==> src/rtl/ahbl_bus_mux_nm_pkg.sv <==
`default_nettype none
// ============================================================================
// Package : ahbl_bus_mux_common
// Brief   : Shared AHB-Lite encodings for the N-master bus multiplexer.
// Rev     : 1.0
// ============================================================================
package ahbl_bus_mux_common;

    typedef enum logic [1:0] {
        IDLE   = 2'b00,
        BUSY   = 2'b01,
        NONSEQ = 2'b10,
        SEQ    = 2'b11
    } htrans_t;

    typedef enum logic {
        ARB_FIXED = 1'b0,
        ARB_RR    = 1'b1
    } arb_mode_e;

    localparam logic       HRESP_OKAY    = 1'b0;
    localparam logic       HRESP_ERROR   = 1'b1;
    localparam logic [2:0] HBURST_SINGLE = 3'b000;

    // Only NONSEQ/SEQ carry a real transfer; IDLE and BUSY are never captured.
    function automatic logic is_xfer(input logic [1:0] t);
        return (htrans_t'(t) == NONSEQ) || (htrans_t'(t) == SEQ);
    endfunction

endpackage
`default_nettype wire

==> src/rtl/ahbl_bus_mux_nm_arbiter.sv <==
`default_nettype none
// ============================================================================
// Module : ahbl_mux_arbiter
// Brief  : One-hot grant over pending requests, fixed priority or round-robin.
// Rev    : 1.0
// ============================================================================
module ahbl_mux_arbiter
    import ahbl_bus_mux_common::*;
#(
    parameter int N    = 2,
    parameter int MODE = 0
) (
    input  logic         clk_i,
    input  logic         rst_ni,
    input  logic [N-1:0] req,
    input  logic         advance,
    output logic [N-1:0] grant
);

    localparam int IW = (N > 1) ? $clog2(N) : 1;

    generate
        if (MODE == int'(ARB_RR)) begin : g_rr
            logic [IW-1:0] rr_last_q;
            logic [IW-1:0] rr_last_d;
            logic [IW-1:0] idx;
            logic          found;

            // Search begins one past the last winner; pointer moves only on issue.
            always_comb begin
                grant     = '0;
                rr_last_d = rr_last_q;
                idx       = '0;
                found     = 1'b0;
                for (int k = 0; k < N; k++) begin
                    idx = IW'((int'(rr_last_q) + 1 + k) % N);
                    if (!found && req[idx]) begin
                        grant[idx] = 1'b1;
                        found      = 1'b1;
                        if (advance) begin
                            rr_last_d = idx;
                        end
                    end
                end
            end

            always_ff @(posedge clk_i) begin
                if (!rst_ni) begin
                    rr_last_q <= IW'(N - 1);
                end else begin
                    rr_last_q <= rr_last_d;
                end
            end
        end else begin : g_fixed
            logic found;
            logic unused_fixed;

            assign unused_fixed = ^{clk_i, rst_ni, advance};

            always_comb begin
                grant = '0;
                found = 1'b0;
                for (int i = 0; i < N; i++) begin
                    if (!found && req[i]) begin
                        grant[i] = 1'b1;
                        found    = 1'b1;
                    end
                end
            end
        end
    endgenerate

endmodule
`default_nettype wire

==> src/rtl/ahbl_bus_mux_nm.sv <==
`default_nettype none
// ============================================================================
// Module : ahbl_bus_mux_nm
// Brief  : N-master to 1-slave AHB-Lite multiplexer with per-master pending slots.
// Rev    : 1.0
// ============================================================================
module ahbl_bus_mux_nm
    import ahbl_bus_mux_common::*;
#(
    parameter int NUM_MASTERS = 2,
    parameter int ADDR_WIDTH  = 32,
    parameter int DATA_WIDTH  = 32,
    parameter int ARB_MODE    = 0
) (
    input  logic                              HCLK,
    input  logic                              HRESETn,
    input  logic [NUM_MASTERS*ADDR_WIDTH-1:0] m_HADDR,
    input  logic [NUM_MASTERS*2-1:0]          m_HTRANS,
    input  logic [NUM_MASTERS-1:0]            m_HWRITE,
    input  logic [NUM_MASTERS*3-1:0]          m_HSIZE,
    input  logic [NUM_MASTERS*DATA_WIDTH-1:0] m_HWDATA,
    output logic [DATA_WIDTH-1:0]             m_HRDATA,
    output logic [NUM_MASTERS-1:0]            m_HREADY,
    output logic [NUM_MASTERS-1:0]            m_HRESP,
    output logic [ADDR_WIDTH-1:0]             s_HADDR,
    output logic [1:0]                        s_HTRANS,
    output logic                              s_HWRITE,
    output logic [2:0]                        s_HSIZE,
    output logic [2:0]                        s_HBURST,
    output logic [DATA_WIDTH-1:0]             s_HWDATA,
    input  logic [DATA_WIDTH-1:0]             s_HRDATA,
    input  logic                              s_HREADY,
    input  logic                              s_HRESP
);

    localparam int IW = (NUM_MASTERS > 1) ? $clog2(NUM_MASTERS) : 1;

    logic [NUM_MASTERS-1:0] pend_v_q;
    logic [NUM_MASTERS-1:0] pend_v_d;
    logic [ADDR_WIDTH-1:0]  pend_addr_q  [NUM_MASTERS];
    logic                   pend_write_q [NUM_MASTERS];
    logic [2:0]             pend_size_q  [NUM_MASTERS];
    logic                   dp_v_q;
    logic                   dp_v_d;
    logic [IW-1:0]          dp_owner_q;
    logic [IW-1:0]          dp_owner_d;

    logic [NUM_MASTERS-1:0] w_ready;
    logic [NUM_MASTERS-1:0] w_capture;
    logic [NUM_MASTERS-1:0] w_grant;
    logic                   w_issue;
    logic [IW-1:0]          w_win;

    generate
        for (genvar i = 0; i < NUM_MASTERS; i++) begin : g_master
            logic w_own_dp;
            assign w_own_dp     = dp_v_q && (dp_owner_q == IW'(i));
            // A master stalls while its slot is full or its data phase is waited.
            assign w_ready[i]   = !pend_v_q[i] && !(w_own_dp && !s_HREADY);
            assign w_capture[i] = w_ready[i] && is_xfer(m_HTRANS[2*i +: 2]);
            assign m_HRESP[i]   = w_own_dp ? s_HRESP : HRESP_OKAY;
        end
    endgenerate

    assign m_HREADY = w_ready;
    assign m_HRDATA = s_HRDATA;
    assign s_HBURST = HBURST_SINGLE;
    assign w_issue  = s_HREADY && (|pend_v_q);

    ahbl_mux_arbiter #(
        .N    (NUM_MASTERS),
        .MODE (ARB_MODE)
    ) u_arbiter (
        .clk_i   (HCLK),
        .rst_ni  (HRESETn),
        .req     (pend_v_q),
        .advance (w_issue),
        .grant   (w_grant)
    );

    always_comb begin
        w_win = '0;
        for (int i = 0; i < NUM_MASTERS; i++) begin
            if (w_grant[i]) begin
                w_win = IW'(i);
            end
        end
    end

    // Capture never collides with issue for the same master: capture needs an empty slot.
    always_comb begin
        pend_v_d   = (pend_v_q & ~(w_grant & {NUM_MASTERS{w_issue}})) | w_capture;
        dp_v_d     = dp_v_q;
        dp_owner_d = dp_owner_q;
        if (s_HREADY) begin
            dp_v_d = w_issue;
            if (w_issue) begin
                dp_owner_d = w_win;
            end
        end
    end

    always_ff @(posedge HCLK) begin
        if (!HRESETn) begin
            pend_v_q   <= '0;
            dp_v_q     <= 1'b0;
            dp_owner_q <= '0;
        end else begin
            pend_v_q   <= pend_v_d;
            dp_v_q     <= dp_v_d;
            dp_owner_q <= dp_owner_d;
        end
    end

    always_ff @(posedge HCLK) begin
        for (int i = 0; i < NUM_MASTERS; i++) begin
            if (w_capture[i]) begin
                pend_addr_q[i]  <= m_HADDR[i*ADDR_WIDTH +: ADDR_WIDTH];
                pend_write_q[i] <= m_HWRITE[i];
                pend_size_q[i]  <= m_HSIZE[i*3 +: 3];
            end
        end
    end

    // Address phase is only presented when it will be accepted, so it never changes mid-wait.
    always_comb begin
        s_HTRANS = IDLE;
        s_HADDR  = '0;
        s_HWRITE = 1'b0;
        s_HSIZE  = '0;
        if (w_issue) begin
            s_HTRANS = NONSEQ;
            s_HADDR  = pend_addr_q[w_win];
            s_HWRITE = pend_write_q[w_win];
            s_HSIZE  = pend_size_q[w_win];
        end
    end

    assign s_HWDATA = dp_v_q ? m_HWDATA[int'(dp_owner_q)*DATA_WIDTH +: DATA_WIDTH] : '0;

endmodule
`default_nettype wire

==> config.mk <==
export PLATFORM = asap7
export DESIGN_NAME = ahbl_bus_mux_nm
export DESIGN_NICKNAME = d
export VERILOG_FILES = /design/src/rtl/ahbl_bus_mux_nm_pkg.sv /design/src/rtl/ahbl_bus_mux_nm_arbiter.sv /design/src/rtl/ahbl_bus_mux_nm.sv
export SDC_FILE = /design/constraint.sdc
export NUM_CORES = 1
export LEC_CHECK = 0
export CORE_UTILIZATION = 45
export CORNER = BC
export DETAILED_ROUTE_END_ITERATION = 10
export DONT_BUFFER_PORTS = 1
export GPL_TIMING_DRIVEN = 0
export PLACE_DENSITY = 0.67
export SETUP_SLACK_MARGIN = 30.0
export SYNTH_ARGS = -nofsm -noshare
export SYNTH_HDL_FRONTEND = slang
export SYNTH_SLANG_ARGS = --single-unit
==> constraint.sdc <==
# times in ps, capacitances in fF
create_clock -name HCLK -period 180 [get_ports HCLK]
set_input_delay 27 -clock HCLK [delete_from_list [all_inputs] [get_ports HCLK]]
set_output_delay 27 -clock HCLK [all_outputs]
set_load 2 [all_outputs]
* Word level (Yosys, flattened, before mapping) *
Memory sizes are Yosys's and may differ from the RTL's.
Index checks and enable logic that the tools add are counted.

cells by class
  shift operators = 1
  reductions and logical operators = 20
  divide/modulo/power cells = 0
  add/subtract/negate cells = 0
  multiplexer cells = 14
  bitwise logic cells = 5
  $mul = 0
  equality and inequality tests = 4
  magnitude comparators = 0

operator list
  kind                                         count
  two-way mux 32 bit                           2
  indexed part select 64 x 7 -> 32 bit         1
  logical AND 1 bit                            10
  two-way mux 1 bit                            10
  equality test 2 bit (second input constant)  4
  logical NOT 1 bit                            6
  bitwise AND 2 bit                            2
  two-way mux 3 bit                            1
  logical OR 1 bit                             2
  two-way mux 2 bit                            1
  inverter 2 bit                               1
  OR 2 bit                                     1
  AND reduction 2 bit                          1
  OR reduction 2 bit                           1
  inverter 1 bit                               1

storage, ports and cells
  bits in read-only memories = 0
  RAM bits = 72
  flip-flop bits (word level) = 4
  word-level logic and storage cells = 50
  latch bits = 0
  output and inout port bits = 109
  memories kept = 3

memory list
  memory        depth  width  rd ports  clocked after Yosys merged registers in  write ports  RTL line               RTL
  pend_addr_q   2      32     1         0                                        2            ahbl_bus_mux_nm.sv:40  logic [ADDR_WIDTH-1:0] pend_addr_q [NUM_MASTERS];
  pend_size_q   2      3      1         0                                        2            ahbl_bus_mux_nm.sv:42  logic [2:0] pend_size_q [NUM_MASTERS];
  pend_write_q  2      1      1         0                                        2            ahbl_bus_mux_nm.sv:41  logic pend_write_q [NUM_MASTERS];

* Longest topological paths before layout *
Gate-level depths: netlist of the first run.

  word-level depth = 8
  gate-level depth with buffers = 7

* Modules after synthesis *
A second synthesis of the first run with hierarchy kept.

second synthesis, totals
  cell total of the unflattened synthesis = 538
  area, all modules = 66.397 sq um

by module, submodules not included
  module            cells an instance  sequential area each (sq um)  area each (sq um)  instances
  ahbl_bus_mux_nm   535                22.162                        66.120             1
  ahbl_mux_arbiter  3                  0.000                         0.277              1

* Worst setup path before layout of the first run *
OpenSTA, ideal clock, no wires.

  path kind = register to output
  from = reg pend_v_q[1]
  to = out s_HADDR[10]
  slack = 15.2 ps
  path buffers = 2
  stages on the path, launching flop included = 6
  data required time = 153.0 ps
  arrival = 137.8 ps
  cells stage by stage = DFFHQNx1 > INVx1 > BUFx2 > BUFx2 > AND3x1 > AOI211x1

on the way
  word-level cells in the longest chain between the ends = 5
  elaborated cells on any way between the ends = 7
  classes of those cells = mux (3); reduce/logical (3); memory (1)

ends and longest elaborated chain
  what                    RTL line                       RTL
  start, declared         ahbl_bus_mux_nm.sv:38          logic [NUM_MASTERS-1:0] pend_v_q;
  start signal, assigned  ahbl_bus_mux_nm.sv:109         pend_v_q <= pend_v_d;
  logical AND 1 bit       ahbl_bus_mux_nm_arbiter.sv:64  if (!found && req[i]) begin
  two-way mux 1 bit       ahbl_bus_mux_nm_arbiter.sv:64
  two-way mux 1 bit       ahbl_bus_mux_nm.sv:84          if (w_grant[i]) begin
  memory (2 x 32 bit)     -
  two-way mux 32 bit (*)  ahbl_bus_mux_nm.sv:131         if (w_issue) begin
  end, declared           ahbl_bus_mux_nm.sv:25          output logic [ADDR_WIDTH-1:0] s_HADDR,

Mark *: on every way between the ends. The rest lies on a longest branch, timed or not.

* Final worst setup path of the first run *
  from = reg pend_v_q[0]
  to = out s_HADDR[1]

on the way
  word-level cells in the longest chain between the ends = 7
  elaborated cells on any way between the ends = 9
  classes of those cells = mux (4); reduce/logical (4); memory (1)

ends and longest elaborated chain
  what                    RTL line
  two-way mux 1 bit       ahbl_bus_mux_nm_arbiter.sv:64
  logical NOT 1 bit       ahbl_bus_mux_nm_arbiter.sv:64
  logical AND 1 bit       ahbl_bus_mux_nm_arbiter.sv:64
  two-way mux 1 bit       ahbl_bus_mux_nm_arbiter.sv:64
  two-way mux 1 bit       ahbl_bus_mux_nm.sv:84
  memory (2 x 32 bit)     -
  two-way mux 32 bit (*)  ahbl_bus_mux_nm.sv:131

Marks and branches as above.

==> flow_metrics.env, run 1 <==
export IMPL_cp_common_cell="BUFx6f"
export IMPL_netlist_area_sq_um=66.1
export IMPL_wl_per_cell_um=2.48
export IMPL_power_density_mw_per_mm2=21800
export IMPL_clk_path_buf_depth=2
export IMPL_cpMaxStageDelayCell="DFFHQNx1"
export IMPL_dp_final_hpwl_um=1430
export IMPL_cp_start_kind="flip-flop"
export IMPL_via_count=5443
export IMPL_cts_tree="built"
export IMPL_synth_distinct_cells=23
export IMPL_design_portCount=285
export IMPL_wl_m2_um=605
export IMPL_numCtsBuffers=9
export IMPL_grt_max_degree=13
export IMPL_core_area_sq_um=144
export IMPL_avgSynthCellArea_sq_um=0.132
export IMPL_drtAntennaViolNets=0
export IMPL_nets=863
export IMPL_hold_violations=0
export IMPL_yosysSeqAreaShare=0.335
export IMPL_cts_root_buf="BUFx4"
export IMPL_max_freq_ghz=4.84
export IMPL_violations="negative setup slack"
export IMPL_final_core_util=0.609
export IMPL_grt_first_pass_wirelength_um=2800
export IMPL_dp_worst_setup_slack_ps=2.23
export IMPL_synth_top_area_frac=0.335
export IMPL_first_pass_iters=4
export IMPL_setup_worst_path_end_class="primary output"
export IMPL_rsz0062_at_grt="true"
export IMPL_die_area_sq_um=199
export IMPL_outcome="complete, but fails checks"
export IMPL_drc=0
export IMPL_rows=44
export IMPL_worst_path_dominant_cell_family="buffers and inverters"
export IMPL_synth_ff_type="DFFHQNx1"
export IMPL_initialDrtViolationCount=107
export IMPL_grt_pass1_vias=5508
export IMPL_m3_length_um=911
export IMPL_synthTopCellsByCount="DFFHQNx1 (76), AND2x2 (67), BUFx2 (65), AO21x1 (51), AND3x1 (38)"
export IMPL_ir_drop_uv=6320
export IMPL_timing_max_cap_violations=0
export IMPL_synth_most_common_cell="DFFHQNx1"
export IMPL_routed_wl_um=1930
export IMPL_cts_sinks=76
export IMPL_slew_headroom=0.848
export IMPL_slew_violations=0
export IMPL_synthCells=501
export IMPL_worstSkewPairLatency_ps=47
export IMPL_p_leak_uw=0.0557
export IMPL_floorplan_initialDensity=0.460
export IMPL_yosysTopAreaCell="DFFHQNx1"
export IMPL_place_gp_congestion=0.642
export IMPL_period_minus_slack_ps=207
export IMPL_setup_tns_ps=-1587
export IMPL_grt_usage=0.113
export IMPL_path_buf_inv=3
export IMPL_path_cells="BUFx6f -> AO21x1 -> BUFx6f -> BUFx12f -> AOI211x1"
export IMPL_die_w_um=14.1
export IMPL_crit_required_ps=153
export IMPL_hold_path_class="in2reg"
export IMPL_setup_viol=107
export IMPL_critical_path_max_fanout=10
export IMPL_critPathKind="reg2out"
export IMPL_cp_arrival_ps=180
export IMPL_dr_wl_m4_um=275
export IMPL_h_tree_depth=3
export IMPL_fp_dieH_um=14.1
export IMPL_ys_async_sr_fraction=0
export IMPL_overflow=0
export IMPL_tightest_slew_ps=48.5
export IMPL_syn_to_final_growth_pct=32.4
export IMPL_viasPerCell=6.98
export IMPL_setup_ws_ps=-26.5
export IMPL_yosysWarnings=1
export IMPL_port_buffer_count=0
export IMPL_layout_drive_gt1_share=0.546
export IMPL_ys_ff_latch=76
export IMPL_clkSlewWorstSetupHoldPaths_ps=19
export IMPL_fin_skew_ps=2.50
export IMPL_max_stage_delay_ps=39
export IMPL_antenna_cells=0
export IMPL_synthTopCellsByArea="DFFHQNx1 (34%), AOI211x1 (9.5%), AND2x2 (8.9%)"
export IMPL_period_share=1.15
[state kept, by name (all words and copies together) (netlist names)]
signal and cells:
pend_addr_q 64, pend_size_q 6, pend_v_q 2, pend_write_q 2, dp_owner_q 1, dp_v_q 1
[what timing repair did]
| action | CTS | global route |
|---|---|---|
| hold buffers | 127 | 21 |
| gates cloned | 7 | 0 |
| setup buffers | 15 | 2 |
| setup endpoints to repair | 134 | 149 |
| pin swaps | 16 | 13 |
| resized for setup | 93 | 6 |
| endpoints found under the hold margin | 76 | 21 |
[cells by family (layout without fill, tap and decap cells)]
kind of cell,after synthesis,after routing,share of synthesized area
compound gates,185,185,0.346
buf+inv,91,279,0.120
flops,76,76,0.335
other cells,1,4,0.000661
simple gates,148,148,0.198
[power breakdown]
part	switching (uW)	internal (uW)
clock network	230	199
logic	286	340
registers	81.3	773
[final cells by class]
class	count	area, sq um
Clock buffer	13	1.46
Tie cell	4	0.175
Tap cell	88	2.57
Timing Repair Buffer	172	14.1
Clock inverter	3	0.219
Inverter	5	0.321
Fill cell	712	56.1
Buffer	86	10.3
Sequential cell	76	22.2
Multi-Input combinational cell	333	36.3
[per-stage QoR]
step / cells / power [uW] / hold slack (ps) / cell area, sq um
after floorplan: 504 / 1300 / 27.2 / 66.7
after global placement: 592 / 1340 / 28.7 / 69.2
after detailed placement: 592 / 1350 / 29.0 / 69.2
after CTS: 757 / 1890 / -6.29 / 85.5
after global routing: 780 / 1960 / 0.253 / 87.6
final: 780 / 1910 / 3.62 / 87.6
[worst paths after layout]
kind                                start                            to  slack [ps]  cells after the start
max                pend_v_q[0]$_SDFF_PN0_                    s_HADDR[1]         -27                      5
min                           m_HADDR[51]  pend_addr_q[1][19]$_DFFE_PP_           4                      3
max reg2reg       dp_owner_q$_SDFFE_PN0P_  pend_addr_q[1][12]$_DFFE_PP_          -8                      8
min reg2reg  pend_addr_q[0][11]$_DFFE_PP_  pend_addr_q[0][11]$_DFFE_PP_          36                      1
[placed cells by master, fill, tap and decap left out, drive strengths merged]
cell,count
BUF,271
DFFHQN,76
AO21,71
AND2,69
AND3,38
NAND2,37
AOI211,36
AOI21,36
OAI22,36
INV,8
OA21,4
TIELO,4
NOR2,2
OA211,2
OR2,1
OR3,1
[routing by layer]
layer  global-route usage  vias up  share of wire
M1                      -     2080              -
M4                 0.0585      147           0.14
M3                  0.236      454           0.47
M2                  0.206     2762           0.31
M6                      0        0              0
M5                 0.0507        0          0.072
M7                      0        -              0
[worst reg2reg max path, stage by stage, from the launching register on]
cell      delay (ps)
DFFHQNx1          39
BUFx6f            20
BUFx6f            17
OR3x2             26
BUFx6f            15
BUFx12f           15
BUFx12f           23
AOI21x1           13
AO21x2            13
Note: power is estimated with default switching activity, not from simulation.
==> run 2, diff against run 1 <==
--- a/config.mk
+++ b/config.mk
@@ -5,12 +5,12 @@
 export SDC_FILE = /design/constraint.sdc
 export NUM_CORES = 1
 export LEC_CHECK = 0
-export CORE_UTILIZATION = 45
+export CORE_UTILIZATION = 40
 export CORNER = BC
 export DETAILED_ROUTE_END_ITERATION = 10
 export DONT_BUFFER_PORTS = 1
 export GPL_TIMING_DRIVEN = 0
-export PLACE_DENSITY = 0.67
+export PLACE_DENSITY = 0.62
 export SETUP_SLACK_MARGIN = 30.0
 export SYNTH_ARGS = -nofsm -noshare
 export SYNTH_HDL_FRONTEND = slang
==> flow_metrics.env, run 2 (synthesis results as in run 1) <==
export IMPL_drc=0
export IMPL_rows=47
export IMPL_layout_drive_gt1_share=0.555
export IMPL_critPathLaunch="pend_v_q[0]$_SDFF_PN0_"
export IMPL_syn_to_final_growth_pct=36.6
export IMPL_final_cell_mix="BUFx2 (199), DFFHQNx1 (76), AND2x2 (62)"
export IMPL_power_density_mw_per_mm2=22700
export IMPL_antenna_cells=0
export IMPL_wl_per_cell_um=2.40
export IMPL_critical_path_max_fanout=6
export IMPL_routed_wl_um=1930
export IMPL_core_area_sq_um=162
export IMPL_hold_path_class="in2reg"
export IMPL_finalPower_uw=2050
export IMPL_min_delay_start="s_HREADY"
export IMPL_floorplan_initialDensity=0.407
export IMPL_tightest_slew_ps=47.1
export IMPL_rr_startpoint="pend_v_q[0]$_SDFF_PN0_"
export IMPL_timing_max_cap_violations=0
export IMPL_top_register="pend_addr_q"
export IMPL_fp_dieH_um=14.9
export IMPL_fin_skew_ps=2.60
export IMPL_reg2reg_slack_ps=-12
export IMPL_die_w_um=14.9
export IMPL_hold_path_end="dp_owner_q$_SDFFE_PN0P_"
export IMPL_dp_final_hpwl_um=1360
export IMPL_violations="negative setup slack"
export IMPL_setup_tns_ps=-2021
export IMPL_setup_ws_ps=-28.1
export IMPL_cts_tree="built"
export IMPL_cp_start_kind="flip-flop"
export IMPL_cts_root_buf="BUFx4"
export IMPL_max_freq_ghz=4.80
export IMPL_overflow=0
export IMPL_cp_common_cell="BUFx6f"
export IMPL_slew_headroom=0.853
export IMPL_critPathKind="reg2out"
export IMPL_port_buffer_count=0
export IMPL_worstSkewPairLatency_ps=47
export IMPL_grt_pass1_vias=5573
export IMPL_period_minus_slack_ps=208
export IMPL_p_leak_uw=0.0587
export IMPL_cts_sinks=76
export IMPL_design_portCount=285
export IMPL_finalNonFillerCells=802
export IMPL_nets=879
export IMPL_final_common_cell="BUFx2"
export IMPL_place_gp_congestion=0.544
export IMPL_first_pass_iters=4
export IMPL_numCtsBuffers=9
export IMPL_outcome="complete, but fails checks"
export IMPL_largest_reg_flops=64
export IMPL_crit_required_ps=153
export IMPL_cpMaxStageDelayCell="DFFHQNx1"
export IMPL_top_regs="pend_addr_q (64), pend_size_q (6)"
export IMPL_min_path_cells=2
export IMPL_grt_first_pass_wirelength_um=2880
export IMPL_ir_drop_uv=8250
export IMPL_die_area_sq_um=221
export IMPL_fillCellCount=791
export IMPL_initialDrtViolationCount=98
export IMPL_r2r_end="pend_addr_q[0][29]$_DFFE_PP_"
export IMPL_h_tree_depth=3
export IMPL_slew_violations=0
export IMPL_via_count=5518
export IMPL_grt_usage=0.103
export IMPL_hold_violations=0
export IMPL_cp_arrival_ps=181
export IMPL_max_stage_delay_ps=40
export IMPL_grt_max_degree=14
export IMPL_period_share=1.16
export IMPL_r2r_cells=10
export IMPL_viasPerCell=6.88
export IMPL_setup_worst_path_end_class="primary output"
export IMPL_path_cells="BUFx6f -> AO21x1 -> BUFx6f -> BUFx6f -> AOI211x1"
export IMPL_clkSlewWorstSetupHoldPaths_ps=18
export IMPL_clk_path_buf_depth=2
export IMPL_rsz0062_at_grt="true"
export IMPL_placed_cells=598
export IMPL_setup_viol=132
export IMPL_drtAntennaViolNets=0
==> run 2: cell count changes in the layout (fill, tap and decap cells not counted), moves of 3 or more <==
cell	change
BUFx2	+6
BUFx6f	+3
AND2x4	+3
INVx3	-3
AND2x2	-3
BUFx3	+3
==> run 2: final cells by class <==
class | count | area [sq um] | area share
repair buffers | 188 | 15.7 | 0.174
flip-flops and latches | 76 | 22.2 | 0.245
inverters | 5 | 0.321 | 0.00355
clock buffers | 14 | 2.06 | 0.0228
multi-input cells | 333 | 36.6 | 0.405
clock inverters | 2 | 0.219 | 0.00242
tie cells | 4 | 0.175 | 0.00194
well taps | 94 | 2.74 | 0.0304
plain buffers | 86 | 10.4 | 0.115
==> run 2: critical path: cells and delay by family (launching register included) <==
kind / cells / cell delay [ps]
AOI/OAI and AO/OA: 2 / 36
buffers and inverters: 3 / 53
DFF: 1 / 40
==> run 2: per-layer routing <==
metal / vias up / wire, um / track usage
M3: 436 / 908 / 0.199
M6: 0 / 0 / 0
M4: 158 / 237 / 0.0499
M7: - / 0 / 0
M1: 2112 / - / -
M2: 2812 / 638 / 0.205
M5: 0 / 144 / 0.0510
==> run 2: power by group <==
part / internal, uW / leakage [uW] / switching [uW]
clock network: 304 / 0.00195 / 247
registers: 772 / 0.0118 / 81.5
logic: 354 / 0.0449 / 290
==> run 2: what timing repair did <==
item / CTS / global route
gates cloned: 10 / 6
gates resized for setup: 93 / 22
hold endpoints to repair: 76 / 23
setup endpoints to repair: 134 / 147
hold buffers: 129 / 23
setup buffers: 18 / 2
pin swaps: 19 / 16
==> run 2: through the flow <==
stage | area (sq um) | hold slack [ps] | util | worst slack (ps)
after floorplan | 66.7 | 27.2 | - | 23.8
after global placement | 69.4 | 28.3 | 0.427 | 5.27
after detailed placement | 69.4 | 28.3 | 0.427 | 5.94
after CTS | 87.2 | -7.58 | 0.537 | -26.7
after global routing | 90.3 | 0.122 | 0.556 | -35.6
final | 90.3 | 3.41 | 0.556 | -28.1
==> run 2: worst max-delay path by stage <==
stage                  end  cells past startpoint
2_1_floorplan  s_HADDR[10]                      5
3_3_place_gp   s_HADDR[21]                      4
3_5_place_dp   s_HADDR[21]                      4
4_1_cts        s_HADDR[21]                      5
5_1_grt        s_HADDR[23]                      5
6_report        s_HADDR[7]                      5
==> run 3, diff against run 2 <==
--- a/config.mk
+++ b/config.mk
@@ -7,6 +7,7 @@
 export LEC_CHECK = 0
 export CORE_UTILIZATION = 40
 export CORNER = BC
+export CTS_BUF_LIST = BUFx4_ASAP7_75t_R BUFx8_ASAP7_75t_R BUFx16f_ASAP7_75t_R
 export DETAILED_ROUTE_END_ITERATION = 10
 export DONT_BUFFER_PORTS = 1
 export GPL_TIMING_DRIVEN = 0
==> constraint.sdc (replaced) <==
# times in ps, capacitances in fF
create_clock -name HCLK -period 260 [get_ports HCLK]
set_input_delay 39 -clock HCLK [delete_from_list [all_inputs] [get_ports HCLK]]
set_output_delay 39 -clock HCLK [all_outputs]
set_load 2 [all_outputs]
==> flow_metrics.env, run 3 (synthesis results as in run 1) <==
export IMPL_outcome="complete, no violations"
export IMPL_numCtsBuffers=9
export IMPL_grt_first_pass_wirelength_um=2650
export IMPL_fin_skew_ps=2.40
export IMPL_antenna_cells=0
export IMPL_dp_final_hpwl_um=1410
export IMPL_h_tree_depth=3
export IMPL_grt_pass1_vias=4982
export IMPL_critPathKind="reg2out"
export IMPL_crit_required_ps=221
export IMPL_seq_area_sq_um=22.2
export IMPL_multi_input_area_sq_um=36.0
export IMPL_cp_arrival_ps=183
export IMPL_r2r_end="pend_addr_q[0][14]$_DFFE_PP_"
export IMPL_setup_viol=0
export IMPL_floorplan_initialDensity=0.407
export IMPL_initialDrtViolationCount=97
export IMPL_max_freq_ghz=4.50
export IMPL_rows=47
export IMPL_grt_max_degree=12
export IMPL_tightest_slew_ps=49.7
export IMPL_core_area_sq_um=162
export IMPL_rr_startpoint="dp_v_q$_SDFFE_PN0P_"
export IMPL_slew_headroom=0.845
export IMPL_die_w_um=14.9
export IMPL_cp_start_kind="flip-flop"
export IMPL_viasPerCell=7.06
export IMPL_top_register="pend_addr_q"
export IMPL_place_gp_congestion=0.564
export IMPL_design_portCount=285
export IMPL_p_leak_uw=0.0454
export IMPL_drc=0
export IMPL_drtAntennaViolNets=0
export IMPL_fillCellCount=789
export IMPL_period_minus_slack_ps=222
export IMPL_setup_tns_ps=0
export IMPL_wl_per_cell_um=2.52
export IMPL_timing_max_cap_violations=0
export IMPL_hold_violations=0
export IMPL_crit_path_end="s_HWDATA[21]"
export IMPL_worstSkewPairLatency_ps=46
export IMPL_top_regs="pend_addr_q (64), pend_size_q (6)"
export IMPL_hold_path_class="in2reg"
export IMPL_cts_root_buf="BUFx4"
export IMPL_first_pass_iters=4
export IMPL_routed_wl_um=1740
export IMPL_critical_path_max_fanout=10
export IMPL_power_density_mw_per_mm2=15700
export IMPL_final_core_util=0.475
export IMPL_finalNonFillerCells=692
export IMPL_layout_drive_gt1_share=0.468
export IMPL_critPathLaunch="dp_owner_q$_SDFFE_PN0P_"
export IMPL_port_buffer_count=0
export IMPL_reg2reg_slack_ps=91
export IMPL_ir_drop_uv=3110
export IMPL_syn_to_final_growth_pct=16.7
export IMPL_final_common_cell="BUFx2"
export IMPL_r2r_cells=5
export IMPL_slew_violations=0
export IMPL_period_share=0.854
export IMPL_via_count=4888
export IMPL_finalPower_uw=1210
export IMPL_overflow=0
export IMPL_largest_reg_flops=64
export IMPL_final_cell_mix="BUFx2 (129), DFFHQNx1 (76), AND2x2 (67)"
export IMPL_clk_path_buf_depth=2
export IMPL_clkSlewWorstSetupHoldPaths_ps=19
export IMPL_cts_sinks=76
export IMPL_nets=771
export IMPL_placed_cells=598
export IMPL_fp_dieH_um=14.9
export IMPL_cts_tree="built"
export IMPL_rsz0062_at_grt="false"
export IMPL_setup_worst_path_end_class="primary output"
export IMPL_die_area_sq_um=221
export IMPL_grt_usage=0.0949
## run 3: cell types whose count changed in the layout (fill, tap and decap cells not counted), sizes merged
cell,before,now
INV,7,8
BUF,288,177
## run 3: layout make-up
cell class                      count  share of cell area
Tap cell                           94              0.0355
Sequential cell                    76               0.287
Inverter                            5             0.00340
Clock inverter                      3             0.00246
Multi-Input combinational cell    333               0.466
Timing Repair Buffer               80              0.0767
Clock buffer                       11              0.0145
Tie cell                            4             0.00227
Buffer                             86               0.112
## run 3: worst min-delay path by stage
stage | slack (ps) | to | from | cells past startpoint
final | 3 | pend_addr_q[1][25]$_DFFE_PP_ | m_HADDR[57] | 2
after global routing | 0.3 | pend_addr_q[1][19]$_DFFE_PP_ | m_HADDR[51] | 2
after CTS | 0.5 | dp_owner_q$_SDFFE_PN0P_ | HRESETn | 1
after detailed placement | 37 | pend_size_q[0][0]$_DFFE_PP_ | pend_size_q[0][0]$_DFFE_PP_ | 1
after global placement | 37 | pend_size_q[0][0]$_DFFE_PP_ | pend_size_q[0][0]$_DFFE_PP_ | 1
after floorplan | 36 | pend_addr_q[0][10]$_DFFE_PP_ | pend_addr_q[0][10]$_DFFE_PP_ | 1
## run 3: layer usage
metal,track usage,routed length [um],vias to the layer above
M1,-,-,1894
M2,0.190,621,2499
M3,0.182,780,382
M4,0.0497,235,113
M5,0.0438,105,0
M6,0,0,0
M7,0,0,-
## run 3: critical path, stage by stage (launching register included)
cell,delay [ps]
DFFHQNx1,36
BUFx3,20
BUFx2,25
AND2x2,20
AO21x1,18
AND2x2,17
## run 3: stage by stage
step	instance area [sq um]	hold slack (ps)	setup WS, ps
3_5_place_dp	69.0	36.8	59.4
4_1_cts	76.1	0.529	29.8
5_1_grt	77.2	0.316	27.5
2_1_floorplan	66.3	35.8	83.2
3_3_place_gp	69.0	36.5	60.8
6_report	77.2	3.47	37.8
## run 3: timing repair
action / in CTS / in global routing
resized for setup: 19 / 12
pin swaps: 3 / 7
hold buffers: 73 / 1
endpoints found under the hold margin: 74 / 1
setup endpoints to repair: 59 / 30
setup buffers: 1 / 5
## run 3: power by group
part	leakage (uW)	internal, uW	switching (uW)
clock	0.000951	105	149
combinational	0.0326	187	181
sequential	0.0118	535	55.7
